--- src/rtl/gb_wr_arb_rr_if.sv ---
// Write-port arbiter bus: per-channel requests and IDs on one side,
// SRAM write-controller handshake on the other.
interface gb_wr_arb_rr_if #(
  parameter int NUM_CH = 4,
  parameter int ID_W   = 6
);
  localparam int CH_W = (NUM_CH > 1) ? $clog2(NUM_CH) : 1;

  logic [NUM_CH-1:0]      req;
  logic [NUM_CH*ID_W-1:0] id_in;
  logic                   wr_ack;
  logic                   wr_done;
  logic                   wr_req;
  logic [ID_W-1:0]        wr_id;
  logic [CH_W-1:0]        wr_ch;
  logic [NUM_CH-1:0]      gnt;
  logic                   busy;

  // Arbiter side
  modport master (
    input  req, id_in, wr_ack, wr_done,
    output wr_req, wr_id, wr_ch, gnt, busy
  );

  // Requesters / SRAM controller side
  modport slave (
    output req, id_in, wr_ack, wr_done,
    input  wr_req, wr_id, wr_ch, gnt, busy
  );
endinterface

--- src/rtl/gb_wr_arb_rr.sv ---
// Global-buffer SRAM write-port arbiter: one fixed-priority channel with an
// anti-starvation cap, remaining channels served round-robin, and the
// req/ack/done handshake towards the SRAM write controller.
module gb_wr_arb_rr #(
  parameter int NUM_CH     = 4,
  parameter int ID_W       = 6,
  parameter int PRIO_CH    = 0,
  parameter int STARVE_MAX = 4
) (
  input  logic           clk,
  input  logic           rst,
  gb_wr_arb_rr_if.master bus
);
  localparam int CH_W = (NUM_CH > 1) ? $clog2(NUM_CH) : 1;
  localparam int SC_W = (STARVE_MAX > 0) ? $clog2(STARVE_MAX + 1) : 1;

  typedef enum logic [1:0] {
    S_IDLE,
    S_REQ,
    S_WRITE
  } state_t;

  state_t            state_q, state_n;
  logic              wr_req_q, wr_req_n;
  logic [ID_W-1:0]   wr_id_q, wr_id_n;
  logic [CH_W-1:0]   wr_ch_q, wr_ch_n;
  logic [NUM_CH-1:0] gnt_q, gnt_n;
  logic [CH_W-1:0]   rr_ptr_q, rr_ptr_n;
  logic [SC_W-1:0]   starve_q, starve_n;

  logic              others_req;
  logic              prio_wins;
  logic              rr_found;
  logic [CH_W-1:0]   rr_win;
  logic [CH_W-1:0]   win;
  int unsigned       rr_idx;

  // Winner selection: priority channel unless capped, else first requester after rr_ptr
  always_comb begin
    others_req = 1'b0;
    for (int unsigned ch = 0; ch < NUM_CH; ch++) begin
      if (ch != PRIO_CH && bus.req[ch]) begin
        others_req = 1'b1;
      end
    end

    rr_found = 1'b0;
    rr_win   = '0;
    rr_idx   = 0;
    for (int unsigned i = 1; i <= NUM_CH; i++) begin
      rr_idx = (32'(rr_ptr_q) + i) % NUM_CH;
      if (!rr_found && rr_idx != PRIO_CH && bus.req[rr_idx]) begin
        rr_found = 1'b1;
        rr_win   = CH_W'(rr_idx);
      end
    end

    prio_wins = bus.req[PRIO_CH] &&
                (STARVE_MAX == 0 || starve_q < SC_W'(STARVE_MAX) || !others_req);
    win = prio_wins ? CH_W'(PRIO_CH) : rr_win;
  end

  // Next-state and registered-output logic for the handshake FSM
  always_comb begin
    state_n  = state_q;
    wr_req_n = wr_req_q;
    wr_id_n  = wr_id_q;
    wr_ch_n  = wr_ch_q;
    gnt_n    = '0;
    rr_ptr_n = rr_ptr_q;
    starve_n = starve_q;

    unique case (state_q)
      S_IDLE: begin
        if (|bus.req) begin
          wr_id_n  = bus.id_in[win*ID_W +: ID_W];
          wr_ch_n  = win;
          wr_req_n = 1'b1;
          state_n  = S_REQ;
          if (!prio_wins) begin
            rr_ptr_n = win;
            starve_n = '0;
          end else if (others_req && starve_q != SC_W'(STARVE_MAX)) begin
            starve_n = starve_q + 1'b1;
          end
        end
      end
      S_REQ: begin
        if (bus.wr_ack) begin
          wr_req_n         = 1'b0;
          gnt_n[wr_ch_q]   = 1'b1;
          state_n          = S_WRITE;
        end
      end
      S_WRITE: begin
        if (bus.wr_done) begin
          state_n = S_IDLE;
        end
      end
      default: state_n = S_IDLE;
    endcase
  end

  // State and output registers; reset aborts any transfer in flight
  always_ff @(posedge clk or posedge rst) begin
    if (rst) begin
      state_q  <= S_IDLE;
      wr_req_q <= 1'b0;
      wr_id_q  <= '0;
      wr_ch_q  <= '0;
      gnt_q    <= '0;
      rr_ptr_q <= CH_W'(NUM_CH - 1);
      starve_q <= '0;
    end else begin
      state_q  <= state_n;
      wr_req_q <= wr_req_n;
      wr_id_q  <= wr_id_n;
      wr_ch_q  <= wr_ch_n;
      gnt_q    <= gnt_n;
      rr_ptr_q <= rr_ptr_n;
      starve_q <= starve_n;
    end
  end

  assign bus.wr_req = wr_req_q;
  assign bus.wr_id  = wr_id_q;
  assign bus.wr_ch  = wr_ch_q;
  assign bus.gnt    = gnt_q;
  assign bus.busy   = (state_q != S_IDLE);
endmodule

--- src/flat_wrapper.sv ---
// flat-port wrapper written by rule: the top's interface ports become plain ports
module gb_wr_arb_rr_flat 
#(
  parameter int NUM_CH     = 4,
  parameter int ID_W       = 6,
  parameter int PRIO_CH    = 0,
  parameter int STARVE_MAX = 4
)
  (clk, rst, bus_req, bus_id_in, bus_wr_ack, bus_wr_done, bus_wr_req, bus_wr_id, bus_wr_ch, bus_gnt, bus_busy);
  gb_wr_arb_rr_if #(.NUM_CH(NUM_CH), .ID_W(ID_W)) bus_i ();
  input  logic clk;
  input  logic rst;
  input wire logic [$bits(bus_i.req)-1:0] bus_req;
  input wire logic [$bits(bus_i.id_in)-1:0] bus_id_in;
  input wire logic [$bits(bus_i.wr_ack)-1:0] bus_wr_ack;
  input wire logic [$bits(bus_i.wr_done)-1:0] bus_wr_done;
  output wire logic [$bits(bus_i.wr_req)-1:0] bus_wr_req;
  output wire logic [$bits(bus_i.wr_id)-1:0] bus_wr_id;
  output wire logic [$bits(bus_i.wr_ch)-1:0] bus_wr_ch;
  output wire logic [$bits(bus_i.gnt)-1:0] bus_gnt;
  output wire logic [$bits(bus_i.busy)-1:0] bus_busy;
  assign bus_i.req = bus_req;
  assign bus_i.id_in = bus_id_in;
  assign bus_i.wr_ack = bus_wr_ack;
  assign bus_i.wr_done = bus_wr_done;
  assign bus_wr_req = bus_i.wr_req;
  assign bus_wr_id = bus_i.wr_id;
  assign bus_wr_ch = bus_i.wr_ch;
  assign bus_gnt = bus_i.gnt;
  assign bus_busy = bus_i.busy;
  gb_wr_arb_rr #(.NUM_CH(NUM_CH), .ID_W(ID_W), .PRIO_CH(PRIO_CH), .STARVE_MAX(STARVE_MAX)) u_core (.clk(clk), .rst(rst), .bus(bus_i));
endmodule
--- config.mk ---
export PLATFORM = ihp-sg13g2
export DESIGN_NAME = gb_wr_arb_rr_flat
export DESIGN_NICKNAME = d
export VERILOG_FILES = /design/src/rtl/gb_wr_arb_rr_if.sv /design/src/rtl/gb_wr_arb_rr.sv /design/src/flat_wrapper.sv
export SDC_FILE = /design/constraint.sdc
export NUM_CORES = 1
export LEC_CHECK = 0
export ABC_AREA = 0
export ABC_CLOCK_PERIOD_IN_PS = 1000
export BUFFER_PORTS_ARGS = -buffer_cell sg13g2_buf_2
export CELL_PAD_IN_SITES_DETAIL_PLACEMENT = 1
export CELL_PAD_IN_SITES_GLOBAL_PLACEMENT = 2
export CORE_MARGIN = 35
export CORE_UTILIZATION = 28
export CTS_CLUSTER_SIZE = 8
export DETAILED_ROUTE_END_ITERATION = 16
export PLACE_DENSITY_LB_ADDON = 0.08
export REMOVE_ABC_BUFFERS = 1
export SLEW_MARGIN = 20
export SYNTH_ARGS = -nofsm -noshare
export SYNTH_HDL_FRONTEND = slang
export SYNTH_SLANG_ARGS = --single-unit
--- constraint.sdc ---
create_clock -name clk -period 1 [get_ports clk]
set_input_delay 0.2 -clock clk [delete_from_list [all_inputs] [get_ports clk]]
set_output_delay 0.2 -clock clk [all_outputs]
set_load 0.05 [all_outputs]
# --- Yosys cells after proc, flatten, opt, wreduce, memory -nomap -nowiden ---
# Index checks and enable logic that the tools add are counted.
classes:
  add_sub_neg: 5
  multipliers: 1
  div_mod_pow: 0
  n_lt_le_gt_ge: 7
  n_eq_ne: 7
  shift: 1
  muxes: 32
  n_bitwise: 1
  n_reduce_logical: 28
ops:
  columns: ["op", "n"]
  rows:
  - ["$reduce_bool 32->1", 4]
  - ["$shiftx 24x6->6", 1]
  - ["$mux 2", 8]
  - ["$lt 2x3->1 const B", 5]
  - ["$mux 1", 13]
  - ["$reduce_and 3->1", 4]
  - ["$logic_and 1x1->1", 10]
  - ["$bmux 1 s2", 4]
  - ["$mux 4", 2]
  - ["$mux 3", 2]
  - ["$ne 2x2->1 const B", 3]
  - ["$pmux 2 s3", 1]
  - ["$add 2x1->2 const B", 2]
  - ["$add 2x2->2 const B", 2]
  - ["$logic_not 1->1", 4]
  - ["$mul 2x2->4 const B", 1]
  - ["$reduce_bool 2->1", 2]
  - ["$reduce_or 4->1", 1]
  - ["$add 3x1->3 const B", 1]
  - ["$lt 3x3->1 const B", 1]
  - ["$ne 3x3->1 const B", 1]
  - ["$demux 1 s2", 1]
  - ["$eq 2x1->1 const B", 1]
  - ["$eq 2x2->1 const B", 1]
  - ["other kinds (7)", 7]
word_totals:
  regBits: 20
  latchBits: 0
  ramBits: 0
  romBits: 0
  inputBits: 32
  out_inout_bits: 14
  elab_cells: 89
  n_memories: 0

# --- Longest topological paths before layout ---
# Gate-level depths: netlist of the first run.
depth:
  ltp_word: 20
  ltp_mapped: 7
  mapped_depth_nobuf: 6

# --- Worst setup path after synthesis of the first run ---
# OpenSTA, ideal clock, no wires.
synth_timing:
  kind: "register to register"
  startpoint: "register u_core.state_q[0]"
  endpoint: "register u_core.wr_id_q[0] (netlist: u_core.bus.wr_id[0])"
  setup_ns: 0.118
  t_arrival_ns: 0.982
  t_required_ns: 0.882
  setup_slack_ns: -0.100
  stages_incl_launch_ff: 8
  period_less_slack_ns: 1.100
  cell_sequence: "dfrbpq_1 > nor2_2 > inv_1 > nor2_2 > nand4_1 > buf_2 > o21ai_1 > a21o_1"
synth_between:
  elab_chain_len: 2
synth_rtl:
  columns: ["element", "line", "rtl"]
  rows:
  - ["start, declared", "gb_wr_arb_rr.sv:23", "state_t state_q, state_n;"]
  - ["start signal, assigned", "gb_wr_arb_rr.sv:115", "state_q <= state_n;"]
  - ["$logic_not 2->1", "gb_wr_arb_rr.sv:73", "unique case (state_q)"]
  - ["$reduce_and 2->1 (no source line)", null, null]
  - ["end signal, assigned", "gb_wr_arb_rr.sv:117", "wr_id_q <= wr_id_n;"]
  - ["end, declared", "gb_wr_arb_rr.sv:25", "logic [ID_W-1:0] wr_id_q, wr_id_n;"]
# Every way passes these cells.
# A chain may end at the register's enable or synchronous reset.

# --- Worst setup path in the final report of the first run ---
layout_timing:
  startpoint: "register u_core.state_q[0]"
  endpoint: "register u_core.wr_id_q[1] (netlist: u_core.bus.wr_id[1])"
# Same word-level chain as after synthesis.

==> results of run 1 <==
[state kept, by name, summed over array words and instances, names as in the netlist]
register	count
u_core.bus.wr_id	6
u_core.bus.gnt	4
u_core.starve_q	3
u_core.bus.wr_ch	2
u_core.rr_ptr_q	2
u_core.state_q	2
u_core.bus.wr_req	1
[final cells by class]
class | instances | area share [%]
repair buffers | 85 | 28.3
flip-flops and latches | 20 | 36.1
inverters | 7 | 1.46
clock buffers | 5 | 2.65
multi-input cells | 82 | 31.6
[logic make-up (layout without fill, tap and decap cells)]
family	after synthesis	in the layout
muxes	6	6
AOI/OAI and AO/OA	36	36
and+or+nand+nor	40	40
buffers and inverters	10	97
DFF	20	20
[metrics by stage]
step                      util [%]  worst slack (ns)  power, uW  setup TNS [ns]  std cells
after floorplan                  -            -0.213       2510           -1.60        109
after global placement        39.6            -0.105       3110          -0.699        187
after detailed placement      39.6            -0.140       3150           -1.03        187
after CTS                     41.1          0.000648       3540               0        194
after global routing          41.8           -0.0692       3760          -0.390        199
final                         41.8           0.00937       3550               0        199
[per-layer routing]
layer / global-route usage, % / share of wire [%] / up-vias
Metal3: 5.42 / 42 / 6
Metal1: - / - / 593
Metal5: 0 / 0 / -
Metal2: 8.60 / 58 / 453
Metal4: 0 / 0.60 / 0
[cells in the final DEF (no fill, tap or decap)]
cell / netlist / routed
sg13g2_a21o_1: 10 / 10
sg13g2_a21oi_1: 3 / 3
sg13g2_a221oi_1: 1 / 1
sg13g2_a22oi_1: 5 / 5
sg13g2_and3_2: 0 / 1
sg13g2_and4_1: 1 / 1
sg13g2_buf_1: 0 / 28
sg13g2_buf_2: 2 / 52
sg13g2_buf_4: 1 / 7
sg13g2_buf_8: 0 / 3
sg13g2_dfrbpq_1: 20 / 15
sg13g2_dfrbpq_2: 0 / 5
sg13g2_inv_1: 7 / 6
sg13g2_inv_2: 0 / 1
sg13g2_mux2_1: 6 / 6
sg13g2_nand2_1: 7 / 7
sg13g2_nand2b_1: 7 / 7
sg13g2_nand3_1: 4 / 4
sg13g2_nand3b_1: 1 / 1
sg13g2_nand4_1: 2 / 2
sg13g2_nor2_1: 5 / 5
sg13g2_nor2_2: 3 / 3
sg13g2_nor2b_1: 2 / 2
sg13g2_nor3_1: 5 / 5
sg13g2_nor4_2: 1 / 1
sg13g2_o21ai_1: 17 / 17
sg13g2_or3_1: 1 / 1
[power breakdown]
part	internal [uW]	total [uW]	switching, uW
registers	1510	1640	131
clock network	184	355	171
logic	673	1550	882
total	2370	3550	1180
[how the worst max path moves through the flow]
stage	start	slack, ns	cells after the start	to
CTS	u_core.starve_q[2]$_DFFE_PP0P_	0.0006	6	u_core.bus.wr_id[4]$_DFFE_PP0P_
global placement	bus_req[2]	-0.10	8	u_core.bus.wr_id[4]$_DFFE_PP0P_
floorplan	u_core.state_q[0]$_DFFE_PP0P_	-0.21	6	u_core.bus.wr_id[0]$_DFFE_PP0P_
global route	u_core.state_q[0]$_DFFE_PP0P_	-0.07	7	u_core.bus.wr_id[1]$_DFFE_PP0P_
detailed placement	bus_req[3]	-0.14	7	u_core.bus.wr_id[5]$_DFFE_PP0P_
finish	u_core.state_q[0]$_DFFE_PP0P_	0.009	7	u_core.bus.wr_id[1]$_DFFE_PP0P_
[worst max-delay path: stages (launching register included)]
cell and delay, ns:
sg13g2_dfrbpq_2 0.19, sg13g2_nor2_2 0.08, sg13g2_inv_2 0.05, sg13g2_nor2_2 0.08, sg13g2_nand4_1 0.16, sg13g2_buf_8 0.13, sg13g2_o21ai_1 0.11, sg13g2_a21o_1 0.09
[cell usage after synthesis (all sizes together)]
master / count
nand2b: 7
nand3: 4
buf: 3
a221oi: 1
a22oi: 5
nor2b: 2
nor3: 5
inv: 7
mux2: 6
nand2: 7
or3: 1
and4: 1
and3: 1
a21oi: 3
o21ai: 17
dfrbpq: 20
nor2: 8
nand3b: 1
a21o: 10
nor4: 1
nand4: 2
[repair_timing]
item	CTS	global route
setup buffers	2	5
gates resized for setup	7	3
endpoints found under the setup margin	7	7
pin swaps	7	10
==> run summary, run 1 <==
The run finished with clean final reports. For this design the top-level I/O count stands at 46. The routed design uses 36 um of Metal4 wire. The final net count was 233; the overall track demand over capacity in global routing was 3.43%. The number of inserted diodes was 0. After synthesis, the largest area contributor takes up 51.1% of total cell area. For the core region area, the log shows 6550 um2. The tools report the final-report hold violation count as 0. Hold is met by 0.157 ns. Clock root buffer: sg13g2_buf_4. The number of clock buffers added by TritonCTS is 5.

After technology mapping, the gate count stands at 112. The tightest min-delay check is of the in -> reg type. Clock latency on the worst-skew pair, taken at its later pin, is 0.18 ns. After detailed routing, the average wire length per cell comes to 30.3 um. Max-cap violations in this run came to 0. The endpoint identified for the worst register-to-register timing path is u_core.bus.wr_id[1]$_DFFE_PP0P_.

The footprint of the multi-input gates was 865 um2. Headroom to the max-slew limit came out at 91.0%. The clock passes through at most 2 buffers.

Multiplexer share of the synthesized area: 5.68%. The detail route stage leaves a number of antenna-violating nets equal to 0. Ranked by total cell area, the synthesized netlist is headed by sg13g2_dfrbpq_1 (51%), sg13g2_o21ai_1 (8.1%), sg13g2_a21o_1 (6.6%), sg13g2_mux2_1 (5.7%), sg13g2_nand2b_1 (3.3%).

Of the total synthesized cell area, the portion taken by AND, OR, NAND and NOR gates is 19.8%. The endpoint arrival time on the critical path was 1.06 ns; the area of the die was 23,300 um2. The Metal2 layer wirelength in the final routing is 3.48 mm. After global routing the overflow that remains totals 0. Summed over all layers, the routed wires come to 6.02 mm. The via count of the routed design was 1,052. The congestion estimate from routability-driven global placement came to 0.543.

The width of the die was 153 um; the starting density of the core was 29.2%. The number of fill cells is 484. The synthesized design contains 20 register bits.

STA puts the critical path data required time at 1.07 ns. For this design, the sink count on the clock tree is 20. The worst hold path was traced through 2 stages.

The worst register-to-register path begins at u_core.state_q[0]$_DFFE_PP0P_. TritonCTS built the clock tree. The die span in y works out to 153 um. Maximum VDD drop: 7.54 mV. After Yosys synthesis, XOR and XNOR cells account for 0% of the synthesized area. With fillers left out, the area of the finished cells amounts to 2740 um2. Number of buffers inserted for hold repair after clock tree synthesis: 0. The number of slew-limit violations in the final report was 0; the fraction of the mapped netlist area in compound gates was 19.7%. Row generation in the floorplan step produced 21 rows. The analysis attributes to cell leakage a power of 0.237 uW. The maximum clock frequency was 1010 MHz; the fraction of layout instances using a drive strength above 1 was 36.7%. Wire segments on Metal3 add up to 2.51 mm in the final route.

Registers take 989 um2. sg13g2_dfrbpq_1 takes more of the synthesized area than any other cell. The initial antenna violation count is 0. The first detailed-routing pass took 3 iterations. The critical path in this run is classified as reg -> reg. The worst register-to-register path has a depth of 7. The ratio of total power to cell area is 1300 nW/um2.

The tools report the via count of the first global-routing pass as 1,158. The tools report the number of warnings issued by yosys as 1. Relative to the synthesized area, the layout overhead comes to 43.1%. The critical path launch point type is a flip-flop.

Summing the sequential cell areas from Yosys gives 51.1% of the chip area. The tools report the largest net degree at the start of global routing as 8. Post-synth design cell area: 1920 um2. The number of different library cells used by synthesis comes to 23. After clock tree synthesis, the clock-pin slew on the worst setup and hold paths is 0.04 ns. The placed wire-length estimate is 5.05 mm. Subtracting the final worst setup slack from the clock period gives 0.991 ns.

Slew at the pin closest to its max-slew limit: 0.225 ns. Port buffering added 45 buffers. The first global-routing pass estimated 8.67 mm of wire. Largest family of logic cells by synthesized area: simple AND/OR/NAND/NOR gates.

The startpoint identified for the worst hold timing path is bus_wr_done. The first routing iteration left 49 violations. Using the TritonRoute via totals, the vias-per-cell ratio works out to 5.29. The H-tree depth came out at 2. The number of max-fanout violations in the final report came out at 0. The worst clock skew came out at 0.00305 ns.

The worst setup path is captured at a flip-flop. The inserted tap cell count is 0. In the routed design, unresolved DRC markers number 0. The tools report the total setup violations reported at the end of the flow as 0. Synthesized area divided by synthesized cell count: 17.1 um2.

The tools report the worst min-delay path endpoint as u_core.state_q[1]$_DFFE_PP0P_. Setup repair after global routing could not meet its margin everywhere. For flop-to-flop paths, the worst setup slack is 0.009 ns.

The worst path uses 99.1% of the clock period. After detailed placement, the total cell area comes to 2600 um2. Maximum fanout along the worst path: 7.
No activity file was read; power rests on OpenSTA's default activity.
==> run 2: changes to the inputs <==
Settings changed: ABC_AREA 0 to 1, CORE_ASPECT_RATIO set to 0.5, CORE_UTILIZATION 28 to 27, SLEW_MARGIN 20 to not set.
==> run summary, run 2 <==
The cell taking the most area after synthesis is sg13g2_dfrbpq_1 (unchanged). Final-report hold violation count: 0 (unchanged). The top-area cell type share of the netlist area works out to 42.0% (was 51.1%). The run gives 4 (was 3) as the length of the first detailed-routing pass in iterations. The run gives 0 (unchanged) as the number of inserted diodes. Footprint of the multi-input gates: 1100 um2 (was 865 um2). The synthesized area divided by synthesized cell count is 13.0 um2 (was 17.1 um2), and the fraction of layout instances using a drive strength above 1 is 32.8% (was 36.7%).

The remaining global-route overflow is 0 (unchanged). The maximum fanout along the worst path is 8 (was 7). Main area contributors after synthesis: sg13g2_dfrbpq_1 (42%), sg13g2_nand3_1 (11%), sg13g2_nand2_1 (9.6%), sg13g2_inv_1 (7.5%), sg13g2_nand2_2 (6.5%) (was sg13g2_dfrbpq_1 (51%), sg13g2_o21ai_1 (8.1%), sg13g2_a21o_1 (6.6%), sg13g2_mux2_1 (5.7%), sg13g2_nand2b_1 (3.3%)). The number of ports placed on the die boundary was 46 (unchanged); the combinational fraction of design power was 54.4% (was 43.7%). The die span in y is 136 um (was 153 um). The required arrival time at the worst endpoint was 1.07 ns (about the same). Most common library cells after synthesis: sg13g2_inv_1 (32), sg13g2_nand2_1 (31), sg13g2_nand3_1 (28), sg13g2_dfrbpq_1 (20), sg13g2_nand2_2 (14) (was sg13g2_dfrbpq_1 (20), sg13g2_o21ai_1 (17), sg13g2_a21o_1 (10)). The ratio of total power to cell area is 1450 nW/um2 (was 1300 nW/um2), and the average detailed-routed wire length per instance is 24.2 um (was 30.3 um). The run gives 2330 um2 (was 1920 um2) as the post-synth design cell area. The worst max-slew margin expressed relative to the limit is 93.6% (was 91.0%), and the initial antenna violation count is 0 (unchanged). For the worst clock skew, the log shows 0.00348 ns (was 0.00305 ns).

The final period utilization works out to 134% (was 99.1%). The width of the die came out at 201 um (was 153 um). For the leakage component of the power, the log shows 0.290 uW (was 0.237 uW). The via count of the routed design is 1,301 (was 1,052). Synthesis-stage register bit count: 20 (unchanged). The category of the critical setup timing path is reg -> reg (unchanged).

The logs give 983 um2 (was 989 um2) for the total area of sequential cells and 29 (was 49) for the number of violations reported at the end of detailed-routing iteration 0. The core region area came out at 7930 um2 (was 6550 um2). The area of the die was 27,300 um2 (was 23,300 um2); the worst-case setup margin in the final layout was -0.343 ns (was 0.00937 ns). The starting density of the core is 29.4% (was 29.2%). The minimum setup slack after placement came out at -0.381 ns (was -0.140 ns).

The leading cell type in the layout, fill and taps excluded is sg13g2_buf_2 (unchanged). The aggregate routed wire length is 6.26 mm (was 6.02 mm), and the H-tree depth is 2 (unchanged). The tools report the wire length of the first global-routing pass as 9.53 mm (was 8.67 mm). The source-to-sink clock delay at the later pin of the worst-skew pair was 0.19 ns (was 0.18 ns). Most frequent cells in the layout: sg13g2_buf_2 (49), sg13g2_inv_1 (32), sg13g2_nand3_1 (28) (was sg13g2_buf_2 (52), sg13g2_buf_1 (28), sg13g2_o21ai_1 (17)).

The flip-flop count of the largest register, all copies and words added works out to 6 (unchanged). The via count normalized by instance count works out to 5.02 (was 5.29). For the count of unique library cells instantiated by Yosys, the log shows 24 (was 23). Core utilization of the finished layout: 38.8% (was 41.8%). TritonCTS built the clock tree.

For the sequential share of the synthesized area, the log shows 42.0% (was 51.1%). Setup repair after global routing could not meet its margin everywhere. The via count of the first global-routing pass is 1,566 (was 1,158), and the placed wire-length estimate is 5.43 mm (was 5.05 mm). The maximum count of clock buffers along a single path is 2 (unchanged), and the internal power is 2670 uW (was 2370 uW). The run finished, with violations left.

The register clock-pin slew on the reported worst setup and hold paths works out to 0.04 ns (about the same). The most numerous cell in the Yosys netlist was sg13g2_inv_1 (was sg13g2_dfrbpq_1). The clock sink total is 20 (unchanged), and the power dissipated by switching net loads is 1770 uW (was 1180 uW).

The checks that failed: negative setup slack. The time the worst path needs with I/O delays and setup works out to 1.34 ns (was 0.991 ns). The number of buffers inserted for hold repair after clock tree synthesis is 0 (unchanged), and the CTS buffer count is 5 (unchanged). Largest net degree at the start of global routing: 9 (was 8).

The run gives 10 (was 0) as the total setup violations reported at the end of the flow. Clock root buffer: sg13g2_buf_4 (unchanged). The tools report the overall track demand over capacity in global routing as 3.11% (was 3.43%). The power share of the clock group was 7.9% (was 10.0%). The element type at the critical path end was a flip-flop (unchanged). The inserted tap cell count is 0 (unchanged), and the number of standard cells in the final layout excluding fillers is 259 (was 199). The tools report the number of warnings issued by yosys as 1 (unchanged). Slew at the pin closest to its max-slew limit: 0.160 ns (was 0.225 ns). The number of max-fanout violations in the final report was 0 (unchanged).

The number of slew-limit violations in the final report is 0 (unchanged). Most used flip-flop cell after synthesis: sg13g2_dfrbpq_1 (unchanged). The count of input and output buffers is 45 (unchanged).

The run gives 37.7% (was 46.3%) as the sequential fraction of design power. The logs give 0 (unchanged) for the number of violations of the max-capacitance limit and 0 (unchanged) for the number of DRC violations after detailed routing. For the final net count, the log shows 293 (was 233).

The tools report the total instance count after detailed placement as 252 (was 187). The number of fill cells was 623 (was 484); the number of nets with antenna violations after routing was 0 (unchanged). The maximum VDD drop is 8.07 mV (was 7.54 mV).

The layout overhead on the synthesized area is 31.6% (was 43.1%). The critical path launch point type is a flip-flop (unchanged). The run gives 180 (was 112) as the post-synthesis cell count. The worst min-delay path category was in -> reg (unchanged). The final weighted congestion in routability-driven placement was 0.513 (was 0.543).

The tools report the endpoint arrival time on the critical path as 1.42 ns (was 1.06 ns). The fraction of power spent switching nets is 39.9% (was 33.3%), and the number of placement rows is 16 (was 21). The maximum clock frequency came out at 745 MHz (was 1010 MHz).
run 2: cell count changes in the layout (fill, tap and decap cells not counted), moves of 5 or more:
cell,before,now
sg13g2_mux2_1,6,0
sg13g2_nand2_2,0,20
sg13g2_o21ai_1,17,3
sg13g2_nand2_1,7,25
sg13g2_nand3_1,4,28
sg13g2_nor2_1,5,10
sg13g2_a21oi_1,3,8
sg13g2_inv_1,6,32
sg13g2_a21o_1,10,1
run 2: routing by layer:
metal	vias to the layer above	track usage [%]	routed length, um
Metal1	736	-	-
Metal2	561	6.63	3000
Metal3	4	5.88	3220
Metal4	0	0	32
Metal5	-	0	0
run 2: power groups by stage:
stage                     registers [uW]  logic, uW  clock network, uW
final                               1680       2420                351
after CTS                           1680       2450                364
after global placement              1680       2380                  0
after detailed placement            1680       2400                  0
after global routing                1700       2730                385
after floorplan                     1980       1130                  0
run 2: repair_timing:
action	in CTS	in global routing
setup buffers	1	1
cloned	0	0
resized for setup	6	3
pin swaps	7	4
setup endpoints to repair	10	11
run 2: worst max-delay path, stage by stage, from the launching register on:
cell and delay, ns:
sg13g2_dfrbpq_2 0.20, sg13g2_buf_8 0.09, sg13g2_xor2_1 0.14, sg13g2_nand2_2 0.07, sg13g2_nand2_2 0.04, sg13g2_nor2_2 0.05, sg13g2_nand3_1 0.04, sg13g2_nand3_1 0.15
sg13g2_nand2_2 0.08, sg13g2_buf_4 0.12, sg13g2_nand2b_1 0.06, sg13g2_nand3_1 0.04, sg13g2_nand2_1 0.06, sg13g2_nand2_1 0.04, sg13g2_nand2_1 0.04
run 2: area by class of cell:
class                   count  share of cell area (%)
clock buffers               5                    2.36
inverters                  34                    6.50
multi-input cells         120                    35.8
flip-flops and latches     20                    32.0
repair buffers             80                    23.3
run 2: kinds of logic after synthesis:
group                  synth area share (%)
buffers and inverters                  12.0
XOR/XNOR                               1.87
AO/OA/AOI/OAI                          5.29
flip-flops                             42.0
AND/OR/NAND/NOR                        38.9
run 2: final timing paths:
kind,cells after the start,slack (ns),from,to
min,2,0.16,bus_wr_ack,u_core.state_q[0]$_DFFE_PP0P_
max,14,-0.34,u_core.rr_ptr_q[0]$_DFFE_PP1P_,u_core.bus.wr_id[2]$_DFFE_PP0P_
max in group asynchronous,3,0.48,rst,u_core.starve_q[1]$_DFFE_PP0P_
min reg2reg,2,0.29,u_core.bus.wr_id[4]$_DFFE_PP0P_,u_core.bus.wr_id[4]$_DFFE_PP0P_
min in group asynchronous,2,0.31,rst,u_core.state_q[1]$_DFFE_PP0P_
max reg2reg,14,-0.34,u_core.rr_ptr_q[0]$_DFFE_PP1P_,u_core.bus.wr_id[2]$_DFFE_PP0P_
run 2: through the flow:
| step | cell area [um2] | hold WS, ns | power [uW] | setup TNS, ns |
|---|---|---|---|---|
| after CTS | 3050 | 0.154 | 4500 | -3.14 |
| after global routing | 3070 | 0.151 | 4810 | -4.69 |
| final | 3070 | 0.161 | 4440 | -3.03 |
| after global placement | 2960 | 0.283 | 4050 | -3.39 |
| after detailed placement | 2960 | 0.286 | 4080 | -3.54 |
| after floorplan | 2250 | 0.283 | 3110 | -4.30 |
==> run 3: changes to the inputs <==
Settings changed: ABC_CLOCK_PERIOD_IN_PS 1000 to 1100.
Clock period 1 ns to 1.1 ns, I/O delays scaled along.
==> run summary, run 3 (same netlist as run 2, synthesis figures left out) <==
The layout overhead on the synthesized area came out at 34.3% (was 31.6%). The number of standard cells in the final layout excluding fillers came out at 266 (was 259). The maximum fanout along the worst path is 8 (unchanged), and the final weighted congestion in routability-driven placement is 0.512 (was 0.513). Failing checks: negative setup slack (unchanged). The H-tree depth came out at 2 (unchanged). The worst min-delay path category was in -> reg (unchanged). The time the worst path needs with I/O delays and setup is 1.39 ns (was 1.34 ns), and the initial antenna violation count is 0 (unchanged).

The run gives 0.287 uW (was 0.290 uW) as the leakage component of the power. The run gives 29.4% (unchanged) as the starting density of the core. The flow ran to the end, but the final reports show violations. The final period utilization was 126% (was 134%); the core region area was 7930 um2 (unchanged). For the number of inserted diodes, the log shows 0 (unchanged). The number of violations of the max-capacitance limit is 0 (unchanged), and the via count of the routed design is 1,340 (was 1,301).

The run gives 0.190 ns (was 0.161 ns) as the worst hold slack after final layout. For the clock sink total, the log shows 20 (unchanged). The minimum setup slack after placement is -0.295 ns (was -0.381 ns). The number of placement rows was 16 (unchanged); the maximum count of clock buffers along a single path was 2 (unchanged). The fraction of layout instances using a drive strength above 1 is 32.3% (was 32.8%), and the number of fill cells is 626 (was 623). For the cell area after layout, the log shows 3130 um2 (was 3070 um2). For the worst max-slew margin expressed relative to the limit, the log shows 93.6% (about the same). The run gives 46 (unchanged) as the number of ports placed on the die boundary. The clock root buffer is sg13g2_buf_4 (unchanged). For the number of max-fanout violations in the final report, the log shows 0 (unchanged).

The maximum clock frequency was 720 MHz (was 745 MHz); the area of the die was 27,300 um2 (unchanged). The worst clock skew was 0.00325 ns (was 0.00348 ns). The endpoint arrival time on the critical path is 1.46 ns (was 1.42 ns), and the count of input and output buffers is 45 (unchanged). The number of violations reported at the end of detailed-routing iteration 0 came out at 47 (was 29).

The peak per-stage delay on the critical path is 0.19 ns (was 0.20 ns). The slew at the pin closest to its max-slew limit was 0.161 ns (was 0.160 ns); the flip-flop count of the largest register, all copies and words added was 6 (unchanged). The category of the critical setup timing path was reg -> reg (unchanged). Width of the die: 201 um (unchanged). The number of DRC violations after detailed routing is 0 (unchanged). Cell-by-cell listing of the critical path: buf_8 > inv_8 > nand2_2 > nand2_2 > nand2_2 > nand2_2 > nor2_2 > nand3_1 > nand3_1 > nand2_2 > buf_8 > nand2b_1 > nand3_1 > nand2_2 > nand2_2 > nand2_1 (was buf_8 > xor2_1 > nand2_2 > nand2_2 > nor2_2 > nand3_1 > nand3_1 > nand2_2 > buf_4 > nand2b_1 > nand3_1 > nand2_1 > nand2_1 > nand2_1). The average detailed-routed wire length per instance is 24.3 um (was 24.2 um). Overall track demand over capacity in global routing: 3.14% (was 3.11%).

The number of nets with antenna violations after routing was 0 (unchanged); the placed wire-length estimate was 5.39 mm (was 5.43 mm). The register clock-pin slew on the reported worst setup and hold paths is 0.04 ns (about the same). The cell with the largest stage delay on the worst path is sg13g2_dfrbpq_2 (unchanged). The routed length on Metal3 was 3.26 mm (was 3.22 mm). Die span in y: 136 um (unchanged). The length of the first detailed-routing pass in iterations was 4 (unchanged).

Via count normalized by instance count: 5.04 (was 5.02). TritonCTS built the clock tree. The post-place instance area was 2930 um2 (was 2960 um2); the required arrival time at the worst endpoint was 1.17 ns (was 1.07 ns). Setup repair after global routing could not meet its margin everywhere. The total setup violations reported at the end of the flow is 10 (unchanged).

For the final net count, the log shows 300 (was 293). Number of slew-limit violations in the final report: 0 (unchanged). The element type at the critical path end is a flip-flop (unchanged).

The inserted tap cell count is 0 (unchanged), and the largest net degree at the start of global routing is 9 (unchanged). Ratio of total power to cell area: 1330 nW/um2 (was 1450 nW/um2). The worst-case setup margin in the final layout is -0.289 ns (was -0.343 ns), and the wire length of the first global-routing pass is 9.58 mm (was 9.53 mm). Most frequent cells in the layout: sg13g2_buf_2 (50), sg13g2_buf_1 (33), sg13g2_inv_1 (32) (was sg13g2_buf_2 (49), sg13g2_inv_1 (32), sg13g2_nand3_1 (28)). The total instance count after detailed placement is 248 (was 252). The run gives 0 (unchanged) as the final-report hold violation count. The leading cell type in the layout, fill and taps excluded is sg13g2_buf_2 (unchanged).

The maximum VDD drop was 11.2 mV (was 8.07 mV); the CTS buffer count was 5 (unchanged). Counting stages on the worst path, the most repeated cell is sg13g2_nand2_2. The tools report the critical path launch point type as a flip-flop (unchanged).

The logs give 3.19 mm (was 3.00 mm) for the Metal2 layer wirelength in the final routing and 20 um (was 32 um) for the routed length on Metal4. The tools report the aggregate routed wire length as 6.46 mm (was 6.26 mm). The logs give 0.19 ns (about the same) for the source-to-sink clock delay at the later pin of the worst-skew pair and 0 (unchanged) for the remaining global-route overflow. The via count of the first global-routing pass is 1,523 (was 1,566).
run 3: path summary, 6_finish.rpt:
path | from | to | slack (ns) | depth (start not counted)
min reg2reg | u_core.bus.wr_id[4]$_DFFE_PP0P_ | u_core.bus.wr_id[4]$_DFFE_PP0P_ | 0.29 | 2
max reg2reg | u_core.rr_ptr_q[0]$_DFFE_PP1P_ | u_core.bus.wr_id[4]$_DFFE_PP0P_ | -0.29 | 16
min in group asynchronous | rst | u_core.bus.gnt[1]$_DFF_PP0_ | 0.34 | 2
max | u_core.rr_ptr_q[0]$_DFFE_PP1P_ | u_core.bus.wr_id[4]$_DFFE_PP0P_ | -0.29 | 16
max in group asynchronous | rst | u_core.starve_q[2]$_DFFE_PP0P_ | 0.55 | 3
min | bus_wr_ack | u_core.state_q[0]$_DFFE_PP0P_ | 0.19 | 2
run 3: per-layer routing:
layer | global-route usage, % | up-vias | share of wire (%)
Metal1 | - | 754 | -
Metal3 | 5.93 | 6 | 50
Metal5 | 0 | - | 0
Metal2 | 6.70 | 580 | 49
Metal4 | 0 | 0 | 0.31
run 3: area by class of cell:
cell class              count  area, um2  area share [%]
clock buffers               5       72.6            2.32
inverters                  34        200            6.37
multi-input cells         120       1100            35.1
flip-flops and latches     20        983            31.4
repair buffers             87        778            24.8
run 3: report_power, final:
group | internal [uW] | total [uW] | switching (uW)
clock | 167 | 321 | 153
sequential | 1410 | 1520 | 109
combinational | 920 | 2320 | 1400
total | 2500 | 4160 | 1660
run 3: worst max-delay path, delay by kind of cell, from the launching register on:
kind	cells	cell delay [ns]
buffers and inverters	3	0.23
DFF	1	0.19
and+or+nand+nor	13	0.85
run 3: what timing repair did:
action | in CTS | in global routing
setup buffers | 7 | 6
resized for setup | 6 | 4
hold buffers | 0 | 0
cloned | 0 | 0
pin swaps | 8 | 9
endpoints found under the setup margin | 10 | 10
run 3: through the flow:
stage	util (%)	TNS [ns]	power, uW
3_3_place_gp	37.0	-2.23	3680
5_1_grt	39.5	-3.74	4490
3_5_place_dp	37.0	-2.42	3700
4_1_cts	38.8	-2.33	4140
2_1_floorplan	-	-3.30	2830
6_report	39.5	-2.55	4160
